[src/rtl/ahb_arb_pkg.sv]
// Shared encodings for the AHB round-robin arbiter: htrans codes, FSM states
// and the default-master index.
package ahb_arb_pkg;

   localparam logic [1:0] HTRANS_IDLE   = 2'b00;
   localparam logic [1:0] HTRANS_BUSY   = 2'b01;
   localparam logic [1:0] HTRANS_NONSEQ = 2'b10;
   localparam logic [1:0] HTRANS_SEQ    = 2'b11;

   localparam logic [1:0] ARB_IDLE   = 2'b00;
   localparam logic [1:0] ARB_GRANT  = 2'b01;
   localparam logic [1:0] ARB_LOCKED = 2'b10;

   localparam int unsigned DEFAULT_MASTER = 0;

endpackage

[src/rtl/rr_pick.sv]
// Rotate-priority encoder: first requester after 'last', wrapping, with 'last'
// itself checked final. Purely combinational.
module rr_pick #(
   parameter int unsigned NUM_MASTERS = 4,
   localparam int unsigned MW = $clog2(NUM_MASTERS)
) (
   input  logic [NUM_MASTERS-1:0] req,
   input  logic [MW-1:0]          last,
   output logic [NUM_MASTERS-1:0] winner,
   output logic [MW-1:0]          idx,
   output logic                   valid
);

   logic [MW-1:0] pos;

   always_comb begin
      winner = '0;
      idx    = '0;
      valid  = 1'b0;
      pos    = '0;
      for (int k = 1; k <= int'(NUM_MASTERS); k++) begin
         pos = MW'((int'(last) + k) % int'(NUM_MASTERS));
         if (!valid && req[pos]) begin
            valid       = 1'b1;
            idx         = pos;
            winner[pos] = 1'b1;
         end
      end
   end

endmodule

[src/rtl/ahb_rr_arbiter.sv]
// Round-robin AHB arbiter with lock and burst-continuity handling.
// Optional tenure limit enabled by defining ARB_TIMEOUT_EN.
module ahb_rr_arbiter
   import ahb_arb_pkg::*;
#(
   parameter int unsigned NUM_MASTERS = 4,
`ifdef ARB_TIMEOUT_EN
   parameter int unsigned MAX_TENURE = 16,
`endif
   localparam int unsigned MW = $clog2(NUM_MASTERS)
) (
   input  logic                   hclk,
   input  logic                   hresetn,
   input  logic [NUM_MASTERS-1:0] hbusreq,
   input  logic [NUM_MASTERS-1:0] hlock,
   input  logic [1:0]             htrans,
   input  logic                   hready,
   output logic [NUM_MASTERS-1:0] hgrant,
   output logic [MW-1:0]          hmaster,
   output logic                   hmastlock
);

   logic [1:0]             state_q, state_d;
   logic [NUM_MASTERS-1:0] grant_q, grant_d, grant_default;
   logic [MW-1:0]          last_q, last_d;
   logic [MW-1:0]          grant_idx;
   logic [NUM_MASTERS-1:0] req_eff;
   logic [NUM_MASTERS-1:0] pick_winner;
   logic [MW-1:0]          pick_idx;
   logic                   pick_valid;
   logic                   burst;
   logic                   lock_g;
   logic                   rearb;

   assign burst  = (htrans == HTRANS_BUSY) || (htrans == HTRANS_SEQ);
   assign lock_g = hlock[grant_idx];

   always_comb begin
      grant_default                 = '0;
      grant_default[DEFAULT_MASTER] = 1'b1;
   end

   always_comb begin
      grant_idx = '0;
      for (int i = 0; i < int'(NUM_MASTERS); i++) begin
         if (grant_q[i]) grant_idx = MW'(i);
      end
   end

`ifdef ARB_TIMEOUT_EN
   localparam int unsigned TW = $clog2(MAX_TENURE + 1);

   logic [TW-1:0] tenure_q;
   logic          expired;

   // An owner that used up its tenure is hidden from the next pick; hold still wins.
   assign expired = (tenure_q == TW'(MAX_TENURE)) && (state_q != ARB_LOCKED);
   assign req_eff = expired ? (hbusreq & ~grant_q) : hbusreq;

   always_ff @(posedge hclk or negedge hresetn) begin
      if (!hresetn) begin
         tenure_q <= '0;
      end else if (hready) begin
         if (grant_d != grant_q) begin
            tenure_q <= '0;
         end else if (htrans[1] && (tenure_q != TW'(MAX_TENURE))) begin
            tenure_q <= tenure_q + 1'b1;
         end
      end
   end
`else
   assign req_eff = hbusreq;
`endif

   rr_pick #(
      .NUM_MASTERS (NUM_MASTERS)
   ) u_rr_pick (
      .req    (req_eff),
      .last   (last_q),
      .winner (pick_winner),
      .idx    (pick_idx),
      .valid  (pick_valid)
   );

   always_comb begin
      state_d = state_q;
      grant_d = grant_q;
      last_d  = last_q;
      rearb   = 1'b0;
      // A locked master also may not release in the middle of a burst.
      if (hready && !burst) begin
         unique case (state_q)
            ARB_IDLE:   rearb = 1'b1;
            ARB_GRANT: begin
               if (lock_g) state_d = ARB_LOCKED;
               else        rearb   = 1'b1;
            end
            ARB_LOCKED: rearb = !lock_g;
            default:    state_d = ARB_IDLE;
         endcase
      end
      if (rearb) begin
         if (pick_valid) begin
            grant_d = pick_winner;
            last_d  = pick_idx;
            state_d = ARB_GRANT;
         end else begin
            grant_d = grant_default;
            state_d = ARB_IDLE;
         end
      end
   end

   always_ff @(posedge hclk or negedge hresetn) begin
      if (!hresetn) begin
         state_q   <= ARB_IDLE;
         grant_q   <= NUM_MASTERS'(1);
         last_q    <= '0;
         hmaster   <= '0;
         hmastlock <= 1'b0;
      end else begin
         state_q <= state_d;
         grant_q <= grant_d;
         last_q  <= last_d;
         if (hready) begin
            hmaster   <= grant_idx;
            hmastlock <= lock_g;
         end
      end
   end

   assign hgrant = grant_q;

endmodule

[config.mk]
export PLATFORM = ihp-sg13g2
export DESIGN_NAME = ahb_rr_arbiter
export DESIGN_NICKNAME = d
export VERILOG_FILES = /design/src/rtl/ahb_arb_pkg.sv /design/src/rtl/rr_pick.sv /design/src/rtl/ahb_rr_arbiter.sv
export SDC_FILE = /design/constraint.sdc
export NUM_CORES = 1
export LEC_CHECK = 0
export BUFFER_PORTS_ARGS = -buffer_cell sg13g2_buf_4
export CAP_MARGIN = 20
export CORE_AREA = 18 18 81 84
export CTS_BUF_LIST = sg13g2_buf_4 sg13g2_buf_8 sg13g2_buf_16
export CTS_CLUSTER_SIZE = 7
export DETAILED_ROUTE_END_ITERATION = 8
export DIE_AREA = 0 0 99 102
export PLACE_DENSITY = 0.52
export SYNTH_ARGS = -nofsm -noshare
export SYNTH_HDL_FRONTEND = slang
export SYNTH_HIERARCHICAL = 1
export SYNTH_SLANG_ARGS = --single-unit
[constraint.sdc]
create_clock -name hclk -period 1 [get_ports hclk]
set_input_delay 0.2 -clock hclk [delete_from_list [all_inputs] [get_ports hclk]]
set_output_delay 0.2 -clock hclk [all_outputs]
set_load 0.02 [all_outputs]
# [Yosys cells after proc, flatten, opt, wreduce, memory -nomap -nowiden]
# Index checks and enable logic that the tools add are counted.
[classes] n_bitwise=3 add_sub_neg=4 n_reduce_logical=19 mux=42 magnitude_cmp=9 eq_ne=6
[ops] op="$mux 4" count=5
[ops] op="$mux 2" count=9
[ops] op="$mux 1" count=17
[ops] op="$lt 2x3->1 const B" count=5
[ops] op="$or 4x4->4" count=3
[ops] op="$bmux 1 s2" count=5
[ops] op="$demux 1 s2" count=4
[ops] op="$ge 2x1->1 const B" count=4
[ops] op="$logic_and 1x1->1" count=8
[ops] op="$logic_not 1->1" count=5
[ops] op="$add 2x1->2 const B" count=2
[ops] op="$add 2x2->2 const B" count=2
[ops] op="$eq 2x1->1 const B" count=2
[ops] op="$eq 2x2->1 const B" count=2
[ops] op="$pmux 2 s2" count=1
[ops] op="$ne 3x3->1 const B" count=1
[ops] op="$pmux 1 s3" count=1
[ops] op="$reduce_and 3->1" count=1
[ops] op="$logic_not 2->1" count=1
[ops] op="$ne 2x1->1 const B" count=1
[ops] op="$reduce_and 2->1" count=1
[ops] op="$reduce_bool 2->1" count=1
[ops] op="$reduce_or 2->1" count=1
[ops] op="$logic_or 1x1->1" count=1
[word_totals] reg_bits=11

# [Logic depth before layout (Yosys ltp)]
# Gate-level depths: netlist (run 1).
[logic_depth] ltp_word=15 mapped_depth=6

# [Modules after synthesis]
# Netlist (run 1), hierarchy kept.
[modules_own_cells] mod="ahb_rr_arbiter" seq_area_each_um2=538.9 area_per_inst_um2=959.8 cells_per_inst=49 instances=1
[modules_own_cells] mod="rr_pick" seq_area_each_um2=0.0 area_per_inst_um2=342.9 cells_per_inst=37 instances=1

# [Worst setup path after synthesis (run 1)]
# No wires, ideal clock.
[synth_path] path_type="register -> register" start="reg grant_q[1], in the netlist hgrant[1]" end="reg grant_q[3], in the netlist hgrant[3]" path_buffers=0 period_less_slack_ns=1.008 slack_ns=-0.008 arrival_ns=0.886 path_stages_with_launch=6 setup_time_ns=0.123 required_time_ns=0.877 cell_sequence="dfrbpq_1 > mux2_1 > nor3_2 > nor3_2 > nor2b_2 > mux2_1"
[synth_between] elab_chain_cells=8 word_cells_on_any_way=9
[synth_lines] item="from (decl)" line="ahb_rr_arbiter.sv:24" rtl="logic [NUM_MASTERS-1:0] grant_q, grant_d, grant_default;"
[synth_lines] item="from (signal assigned)" line="ahb_rr_arbiter.sv:123" rtl="grant_q <= grant_d;"
[synth_lines] item="$mux 1 *" line="ahb_rr_arbiter.sv:46" rtl="if (grant_q[i]) grant_idx = MW'(i);"
[synth_lines] item="$mux 2 * (2 in a row)" line="ahb_rr_arbiter.sv:46"
[synth_lines] item="$bmux 1 s2 *" line="ahb_rr_arbiter.sv:36" rtl="assign lock_g = hlock[grant_idx];"
[synth_lines] item="$mux 1 (not written as such) *" line="ahb_rr_arbiter.sv:36"
[synth_lines] item="$mux 1 / $logic_not 1->1 (equally long branches)" line="ahb_rr_arbiter.sv:95, ahb_rr_arbiter.sv:98"
[synth_lines] item="$pmux 1 s3 *" line="ahb_rr_arbiter.sv:92" rtl="unique case (state_q)"
[synth_lines] item="$mux 1 *" line="ahb_rr_arbiter.sv:91" rtl="if (hready && !burst) begin"
# Every way passes the cells marked *; elsewhere a longest branch is shown, timed or not. The select of a mux whose other input is x is not followed.
# A chain may end at the register's enable or synchronous reset.

# [Worst setup path after layout (run 1)]
[layout_path] start="reg grant_q[1], in the netlist hgrant[1]" end="reg grant_q[0], in the netlist hgrant[0]"
# The elaborated chain is that of the path after synthesis.

==> results of run 1 <==
layout make-up:
class | instances | area share [%]
Multi-Input combinational cell | 66 | 41.5
Clock buffer | 3 | 2.59
Sequential cell | 11 | 32.2
Timing Repair Buffer | 30 | 20.8
Clock inverter | 1 | 0.324
Inverter | 8 | 2.59
layer usage:
metal / GRT usage [%] / part of all wire [%] / vias to the layer above
Metal5: 0 / 0 / -
Metal4: 0 / 2.5 / 0
Metal3: 5.95 / 49 / 15
Metal2: 8.79 / 49 / 303
Metal1: - / - / 373
registers in the layout (all words and copies together), names as in the netlist:
name,cells
hmastlock,1
state_q,2
hmaster,2
last_q,2
hgrant,4
per-stage QoR:
step	setup slack [ns]	instances	area [sq um]	setup TNS (ns)	power [W]
2_1_floorplan	0.0226	86	1300	0	0.00146
3_3_place_gp	0.00815	115	1630	0	0.00174
3_5_place_dp	0.00345	115	1630	0	0.00175
4_1_cts	0.0337	119	1680	0	0.00196
5_1_grt	-0.0116	119	1680	-0.0374	0.00206
6_report	0.0529	119	1680	0	0.00194
cell families after synthesis:
group	Yosys count	synth area share [%]
AND/OR/NAND/NOR	34	23.5
AO/OA/AOI/OAI	23	17.3
buffers and inverters	9	5.15
multiplexers	9	12.7
flip-flops	11	41.4
cells in the final DEF, fill, tap and decap left out:
master / n
a21o_1: 1
a21oi_1: 7
a221oi_1: 2
a22oi_1: 1
and2_1: 4
buf_1: 11
buf_2: 1
buf_4: 21
dfrbpq_1: 10
dfrbpq_2: 1
inv_1: 9
mux2_1: 8
mux2_2: 1
nand2_1: 6
nand2_2: 2
nand2b_1: 4
nand3_1: 1
nor2_1: 8
nor2_2: 1
nor2b_1: 3
nor2b_2: 1
nor3_1: 2
nor3_2: 2
o21ai_1: 12
power breakdown:
part	internal [W]	total, W	switching, W
Clock	0.000113	0.000205	0.0000918
Sequential	0.000855	0.000976	0.000121
Combinational	0.000414	0.000758	0.000344
Total	0.00138	0.00194	0.000557
path summary, 6_finish.rpt:
check	slack (ns)	cells past startpoint	to
worst max-delay path	0.05	5	hgrant[0]
worst min-delay path	0.23	1	state_q[1]
worst max register to register	0.05	5	hgrant[0]
worst min register to register	0.30	2	hmaster[0]
max in group asynchronous	0.56	2	hmaster[0]
min in group hclk	0.30	2	hmaster[0]
==> flow_summary.yaml, run 1 <==
floorplan:
  core-area_sq_mm: 0.00401
  taps: 0
  std_cell_rows: 17
  initial_core_util_pct: 32.5
  dieArea_sq_mm: 0.0101
  die_w_um: 99
  ios: 20
  die_h_um: 102
timing:
  finalCritPeriodShare_pct: 94.7
  rsz0062_at_grt: "yes"
  slew-limit-headroom_pct: 93.1
  worst_slew_pin_slew_ns: 0.173
  slew_viol_final: 0
  setup_violations: 0
  fmax_mhz: 1060
  fin_crit_ns: 0.947
  hold_viol_final: 0
  finClkSkew_ns: 0.00396
  drv_fanout: 0
  hold_ws_ns: 0.235
cts:
  cts_hold_buf: 0
  cts_buffer_depth: 2
  cts_buffers: 3
  htreeDepth: 1
  insertion_delay_ns: 0.17
  cts_repair_resize_count: 0
  root_buffer: "buf_4"
  tritoncts: "done"
  cts.sinks: 11
  cts_setup_buffers: 0
  clk_pin_slew_worst_paths_ns: 0.04
route:
  drt_iter0_drc: 58
  drc: 0
  totalWireLength_um: 2440
  wire_per_inst_um: 20.5
  wl_metal2_um: 1190
  drtPass1Iterations: 4
  wl_metal3_um: 1190
  dr_wl_metal4_um: 61
  postRouteAntennaNets: 0
  viasPerCell: 5.81
  via_count: 691
critical_path:
  cp.arrival_ns: 1.00
  crit_chain: "mux2_1 -> nor3_2 -> nor3_2 -> nor2b_2 -> mux2_1"
  critPathKind: "register to register"
  startpoint: "hgrant[1]"
  crit_fanout: 4
  cp.required_ns: 1.05
  slowest_stage: "dfrbpq_2"
  r2r_start: "hgrant[1]"
  cp-start-kind: "register"
  cp_slowest_stage_delay_ns: 0.19
  crit_family: "multiplexers"
  crit_path_end_kind: "register"
  cp_num_buf_inv: 0
synthesis:
  synthTopCellsByArea: "dfrbpq_1 (41%), mux2_1 (11%), o21ai_1 (8.4%), a21oi_1 (4.9%), nor2_1 (4.5%)"
  avgSynthCellArea_sq_um: 15.1
  syn_area_sq_mm: 0.00130
  synth_common_cells: "o21ai_1 (12), dfrbpq_1 (11), inv_1 (8), mux2_1 (8), nor2_1 (8)"
  synth-seq-cells: 11
  synth_top_area_share_pct: 41.4
  ys_types: 21
  ys_warn_count: 4
  synth-seq-area-share_pct: 41.4
  synth_top_area_cell: "dfrbpq_1"
  synth.most_common_cell: "o21ai_1"
  syn_nets: 99
  synthFlopType: "dfrbpq_1"
  syn_inst: 86
power:
  power.leakage_nw: 156
  ir_drop_mv: 17.9
  powerDensity_mw_per_mm2: 1150
cells_and_area:
  drive_gt1_share_pct: 25.2
  final_util_pct: 41.9
  synthToLayoutAreaGrowth_pct: 29.0
  ff_latch_area_sq_um: 541
  fillerInstances: 246
  fin_nets: 133
  diodes: 0
  multi_input_comb_area_sq_um: 697
global_route:
  grt_pass1_wl_um: 4190
  grt_pass1_vias: 709
  antenna_found_initial: 0
  grt_max_degree: 9
  grt_usage_pct: 3.62
  grt-ovfl-total: 0
worst_hold_path:
  hold_path.class: "primary input to asynchronous set/reset pin"
placed_design:
  dp_hpwl_um: 2050
  io_buffers: 18
  gp_congestion: 0.511
flow_run:
  cap_violations: 0
outcome:
  status: "finished, final reports clean"
No activity file was read; power rests on OpenSTA's default activity.
==> inputs of run 2 (changes only) <==
- CTS_BUF_LIST: sg13g2_buf_4 sg13g2_buf_8 sg13g2_buf_16 -> default
==> run 2 against run 1 <==
Sequential share of layout area increased by 0.32 points. Maximum frequency decreased by 0.51%. Critical path type unchanged. Clock-buffer cell count unchanged. Die area unchanged. Core utilization decreased by 0.41 points. Combinational power about the same. Worst setup slack got worse by 0.0049 ns.
==> flow_summary.yaml, run 2 (synthesis gave the netlist of run 1 again) <==
cells_and_area:
  drive_gt1_share_pct: 25.2
  diodes: 0
  final_common_cell: "buf_4"
  fillerInstances: 251
  synthToLayoutAreaGrowth_pct: 27.7
  multi_input_comb_area_sq_um: 697
  most-common-layout-cells: "buf_4 (18), o21ai_1 (12), buf_1 (11), dfrbpq_1 (10), inv_1 (9)"
  fin_nets: 133
  largest_reg_flops: 4
  ff_latch_area_sq_um: 541
  final_util_pct: 41.5
critical_path:
  slowest_stage: "dfrbpq_2"
  cp_slowest_stage_delay_ns: 0.20
  cp.required_ns: 1.05
  crit_path_end_kind: "register"
  crit_chain: "mux2_1 -> nor3_2 -> nor3_2 -> nor2b_2 -> mux2_1"
  cp.arrival_ns: 1.00
  cp-start-kind: "register"
  crit_fanout: 4
  critPathKind: "register to register"
global_route:
  grt_use_metal3_pct: 5.95
  antenna_found_initial: 0
  metal2_usage_pct: 8.89
  grt_usage_pct: 3.64
  grt_pass1_wl_um: 4180
  metal4_usage_pct: 0
  top_usage_layer: "Metal2"
  grt_pass1_vias: 708
  grt-ovfl-total: 0
  grt_max_degree: 9
cts:
  clk_pin_slew_worst_paths_ns: 0.07
  cts_repair_resize_count: 0
  cts_setup_buffers: 0
  tritoncts: "done"
  cts.sinks: 11
  insertion_delay_ns: 0.16
  cts_buffers: 3
  root_buffer: "buf_2"
  htreeDepth: 1
  cts_buffer_depth: 2
  cts_hold_buf: 0
floorplan:
  die_w_um: 99
  core-area_sq_mm: 0.00401
  std_cell_rows: 17
  taps: 0
  die_h_um: 102
  initial_core_util_pct: 32.5
  ios: 20
  dieArea_sq_mm: 0.0101
timing:
  slew_viol_final: 0
  hold_ws_ns: 0.236
  finalCritPeriodShare_pct: 95.2
  rsz0062_at_grt: "yes"
  setup_violations: 0
  tns_ns: 0
  fin_crit_ns: 0.952
  finClkSkew_ns: 0.00736
  fmax_mhz: 1050
  postLayoutSetupSlackWorst_ns: 0.0480
  slew-limit-headroom_pct: 93.0
  worst_slew_pin_slew_ns: 0.175
  hold_viol_final: 0
  drv_fanout: 0
route:
  totalWireLength_um: 2450
  drt_iter0_drc: 58
  postRouteAntennaNets: 0
  wire_per_inst_um: 20.6
  via_count: 691
  drc: 0
  drtPass1Iterations: 4
  viasPerCell: 5.81
flow_run:
  cap_violations: 0
power:
  power_w: 0.00188
  power.leakage_nw: 156
  ir_drop_mv: 17.9
  powerDensity_mw_per_mm2: 1130
outcome:
  status: "finished, final reports clean"
placed_design:
  pre_cts_ws_ns: 0.00345
  dp_hpwl_um: 2050
  io_buffers: 18
  gp_congestion: 0.511
worst_hold_path:
  hold_path.class: "primary input to asynchronous set/reset pin"
run 2: cell count changes in the layout (fill, tap and decap cells not counted):
cell / delta
buf_4: -3
buf_2: +3
run 2: path summary, 6_finish.rpt:
check	startpoint	to	slack (ns)	depth (start not counted)
worst max-delay path	hgrant[1]	hgrant[0]	0.05	5
worst min-delay path	hresetn	state_q[1]	0.24	1
worst max register to register	hgrant[1]	hgrant[0]	0.05	5
worst min register to register	hmaster[0]	hmaster[0]	0.30	2
max in group asynchronous	hresetn	hmaster[0]	0.55	2
min in group hclk	hmaster[0]	hmaster[0]	0.30	2
run 2: per-stage QoR:
step / std cells / instance area (sq um)
floorplan: 86 / 1300
global placement: 115 / 1630
detailed placement: 115 / 1630
CTS: 119 / 1660
global route: 119 / 1660
finish: 119 / 1660
run 2: cell type report:
| class | instances | share of cell area, % |
|---|---|---|
| inverters | 8 | 2.62 |
| clock inverters | 1 | 0.327 |
| repair buffers | 30 | 21.0 |
| clock buffers | 3 | 1.64 |
| multi-input cells | 66 | 41.9 |
| flip-flops and latches | 11 | 32.5 |
run 2: worst max-delay path: cells and delay by family (launching register included):
kind / cells / cell delay, ns
flops: 1 / 0.20
mux: 2 / 0.35
simple gates: 3 / 0.30
run 2: per-layer routing:
metal	up-vias	share of wire, %	wire length (um)
Metal1	372	-	-
Metal2	305	49	1200
Metal3	14	49	1200
Metal4	0	2.1	52
Metal5	-	0	0
run 2: where the power goes:
group / internal, W / switching (W)
logic: 0.000414 / 0.000344
registers: 0.000851 / 0.000122
clock network: 0.0000630 / 0.0000897
==> inputs of run 3 (changes only) <==
==> constraint.sdc (replaced) <==
create_clock -name hclk -period 1 [get_ports hclk]
set_input_delay 0.05 -clock hclk [delete_from_list [all_inputs] [get_ports hclk]]
set_output_delay 0.05 -clock hclk [all_outputs]
set_load 0.02 [all_outputs]
==> run 3 against run 2 <==
Via count shrank 2.2%. Highest routed layer unchanged. Wire length decreased by 4.5%. Die area stayed put. Worst setup slack gained 0.0047 ns.
==> flow_summary.yaml, run 3 (synthesis gave the netlist of run 1 again) <==
critical_path:
  cp.required_ns: 1.05
  crit_family: "multiplexers"
  crit_chain: "mux2_1 -> nor3_2 -> nor3_2 -> nor2b_2 -> mux2_1"
  cp.arrival_ns: 1.00
  r2r_end: "hgrant[1]"
  cp.depth: 5
  cp_num_buf_inv: 0
  worst_r2r_path_depth: 5
  crit_path_end_kind: "register"
  crit_fanout: 4
  cp-start-kind: "register"
  slowest_stage: "dfrbpq_2"
  r2r_start: "hgrant[1]"
  cp_slowest_stage_delay_ns: 0.20
  critPathKind: "register to register"
  reg2reg_slack_ns: 0.05
floorplan:
  dieArea_sq_mm: 0.0101
  taps: 0
  initial_core_util_pct: 32.5
  ios: 20
  die_h_um: 102
  die_w_um: 99
  std_cell_rows: 17
  core-area_sq_mm: 0.00401
placed_design:
  gp_congestion: 0.512
  dp.cells: 111
  dp_hpwl_um: 1940
  io_buffers: 18
  place_area_sq_mm: 0.00160
power:
  p_int_w: 0.00133
  comb_power_share_pct: 39.7
  swShare_pct: 29.1
  p_seq_share_pct: 52.1
  powerDensity_mw_per_mm2: 1140
  pwr-share-clk_pct: 8.2
  ir_drop_mv: 6.43
  power.leakage_nw: 158
  switchingPower_w: 0.000546
cells_and_area:
  diodes: 0
  final_area_sq_mm: 0.00164
  final_util_pct: 40.9
  synthToLayoutAreaGrowth_pct: 25.8
  fin_nets: 129
  most-common-layout-cells: "buf_4 (18), o21ai_1 (12), inv_1 (9)"
  final_common_cell: "buf_4"
  largest_reg_flops: 4
  final_cells: 115
  drive_gt1_share_pct: 27.8
worst_hold_path:
  hold_path.class: "primary input to register"
  hold_start: "hready"
  min_path_cells: 2
  holdPathEnd: "hmaster[0]"
global_route:
  grt_pass1_vias: 669
  grt-ovfl-total: 0
  grt_pass1_wl_um: 3840
  grt_usage_pct: 3.40
  grt_max_degree: 9
  antenna_found_initial: 0
route:
  via_count: 676
  wire_per_inst_um: 20.3
  drc: 0
  drt_iter0_drc: 44
  drtPass1Iterations: 6
  totalWireLength_um: 2340
  viasPerCell: 5.88
  postRouteAntennaNets: 0
timing:
  fmax_mhz: 1060
  fin_crit_ns: 0.947
  finalCritPeriodShare_pct: 94.7
  hold_viol_final: 0
  slew_viol_final: 0
  finClkSkew_ns: 0.00450
  setup_violations: 0
  slew-limit-headroom_pct: 92.4
  drv_fanout: 0
  worst_slew_pin_slew_ns: 0.189
  hold_ws_ns: 0.0553
  rsz0062_at_grt: "yes"
flow_run:
  cap_violations: 0
cts:
  cts_hold_buf: 0
  root_buffer: "buf_2"
  tritoncts: "done"
  cts.sinks: 11
  cts_repair_resize_count: 0
  htreeDepth: 1
  cts_buffer_depth: 2
  cts_setup_buffers: 0
  clk_pin_slew_worst_paths_ns: 0.06
  cts_buffers: 3
  insertion_delay_ns: 0.16
outcome:
  status: "finished, final reports clean"
[run 3: cell count changes in the layout (fill, tap and decap cells not counted)]
cell / change
buf_1: -4
dfrbpq_1: -2
dfrbpq_2: +2
[run 3: power groups by stage]
| stage | clock, W | sequential [W] | combinational (W) |
|---|---|---|---|
| after floorplan | 0 | 0.00101 | 0.000446 |
| after global placement | 0 | 0.000982 | 0.000747 |
| after detailed placement | 0 | 0.000984 | 0.000749 |
| after CTS | 0.000161 | 0.000973 | 0.000751 |
| after global routing | 0.000179 | 0.00100 | 0.000821 |
| final | 0.000153 | 0.000977 | 0.000744 |
[run 3: final cells by class]
class                      count  area (sq um)
clock buffer                   3          27.2
clock inverter                 1          5.44
fill                         250          2370
inverter                       8          43.5
multi-input combinational     66           697
sequential                    11           544
timing repair buffer          26           321
[run 3: worst max-delay path by stage]
stage / slack, ns / from / endpoint
global route: -0.01 / hgrant[1] / hgrant[3]
finish: 0.05 / hgrant[1] / hgrant[1]
CTS: 0.03 / hgrant[2] / hgrant[1]
global placement: 0.06 / hgrant[1] / hgrant[0]
detailed placement: 0.05 / hgrant[1] / hgrant[0]
floorplan: 0.02 / hgrant[3] / hgrant[3]
[run 3: metrics by stage]
stage          power (W)  setup slack (ns)  TNS [ns]
4_1_cts          0.00189            0.0331         0
5_1_grt          0.00200           -0.0125   -0.0343
2_1_floorplan    0.00146            0.0226         0
3_5_place_dp     0.00173            0.0529         0
3_3_place_gp     0.00173            0.0617         0
6_report         0.00188            0.0527         0
[run 3: per-layer routing]
layer,vias to the layer above,routed length [um],track usage [%]
Metal1,361,-,-
Metal2,305,1120,8.37
Metal3,10,1180,5.50
Metal4,0,37,0
Metal5,-,0,0
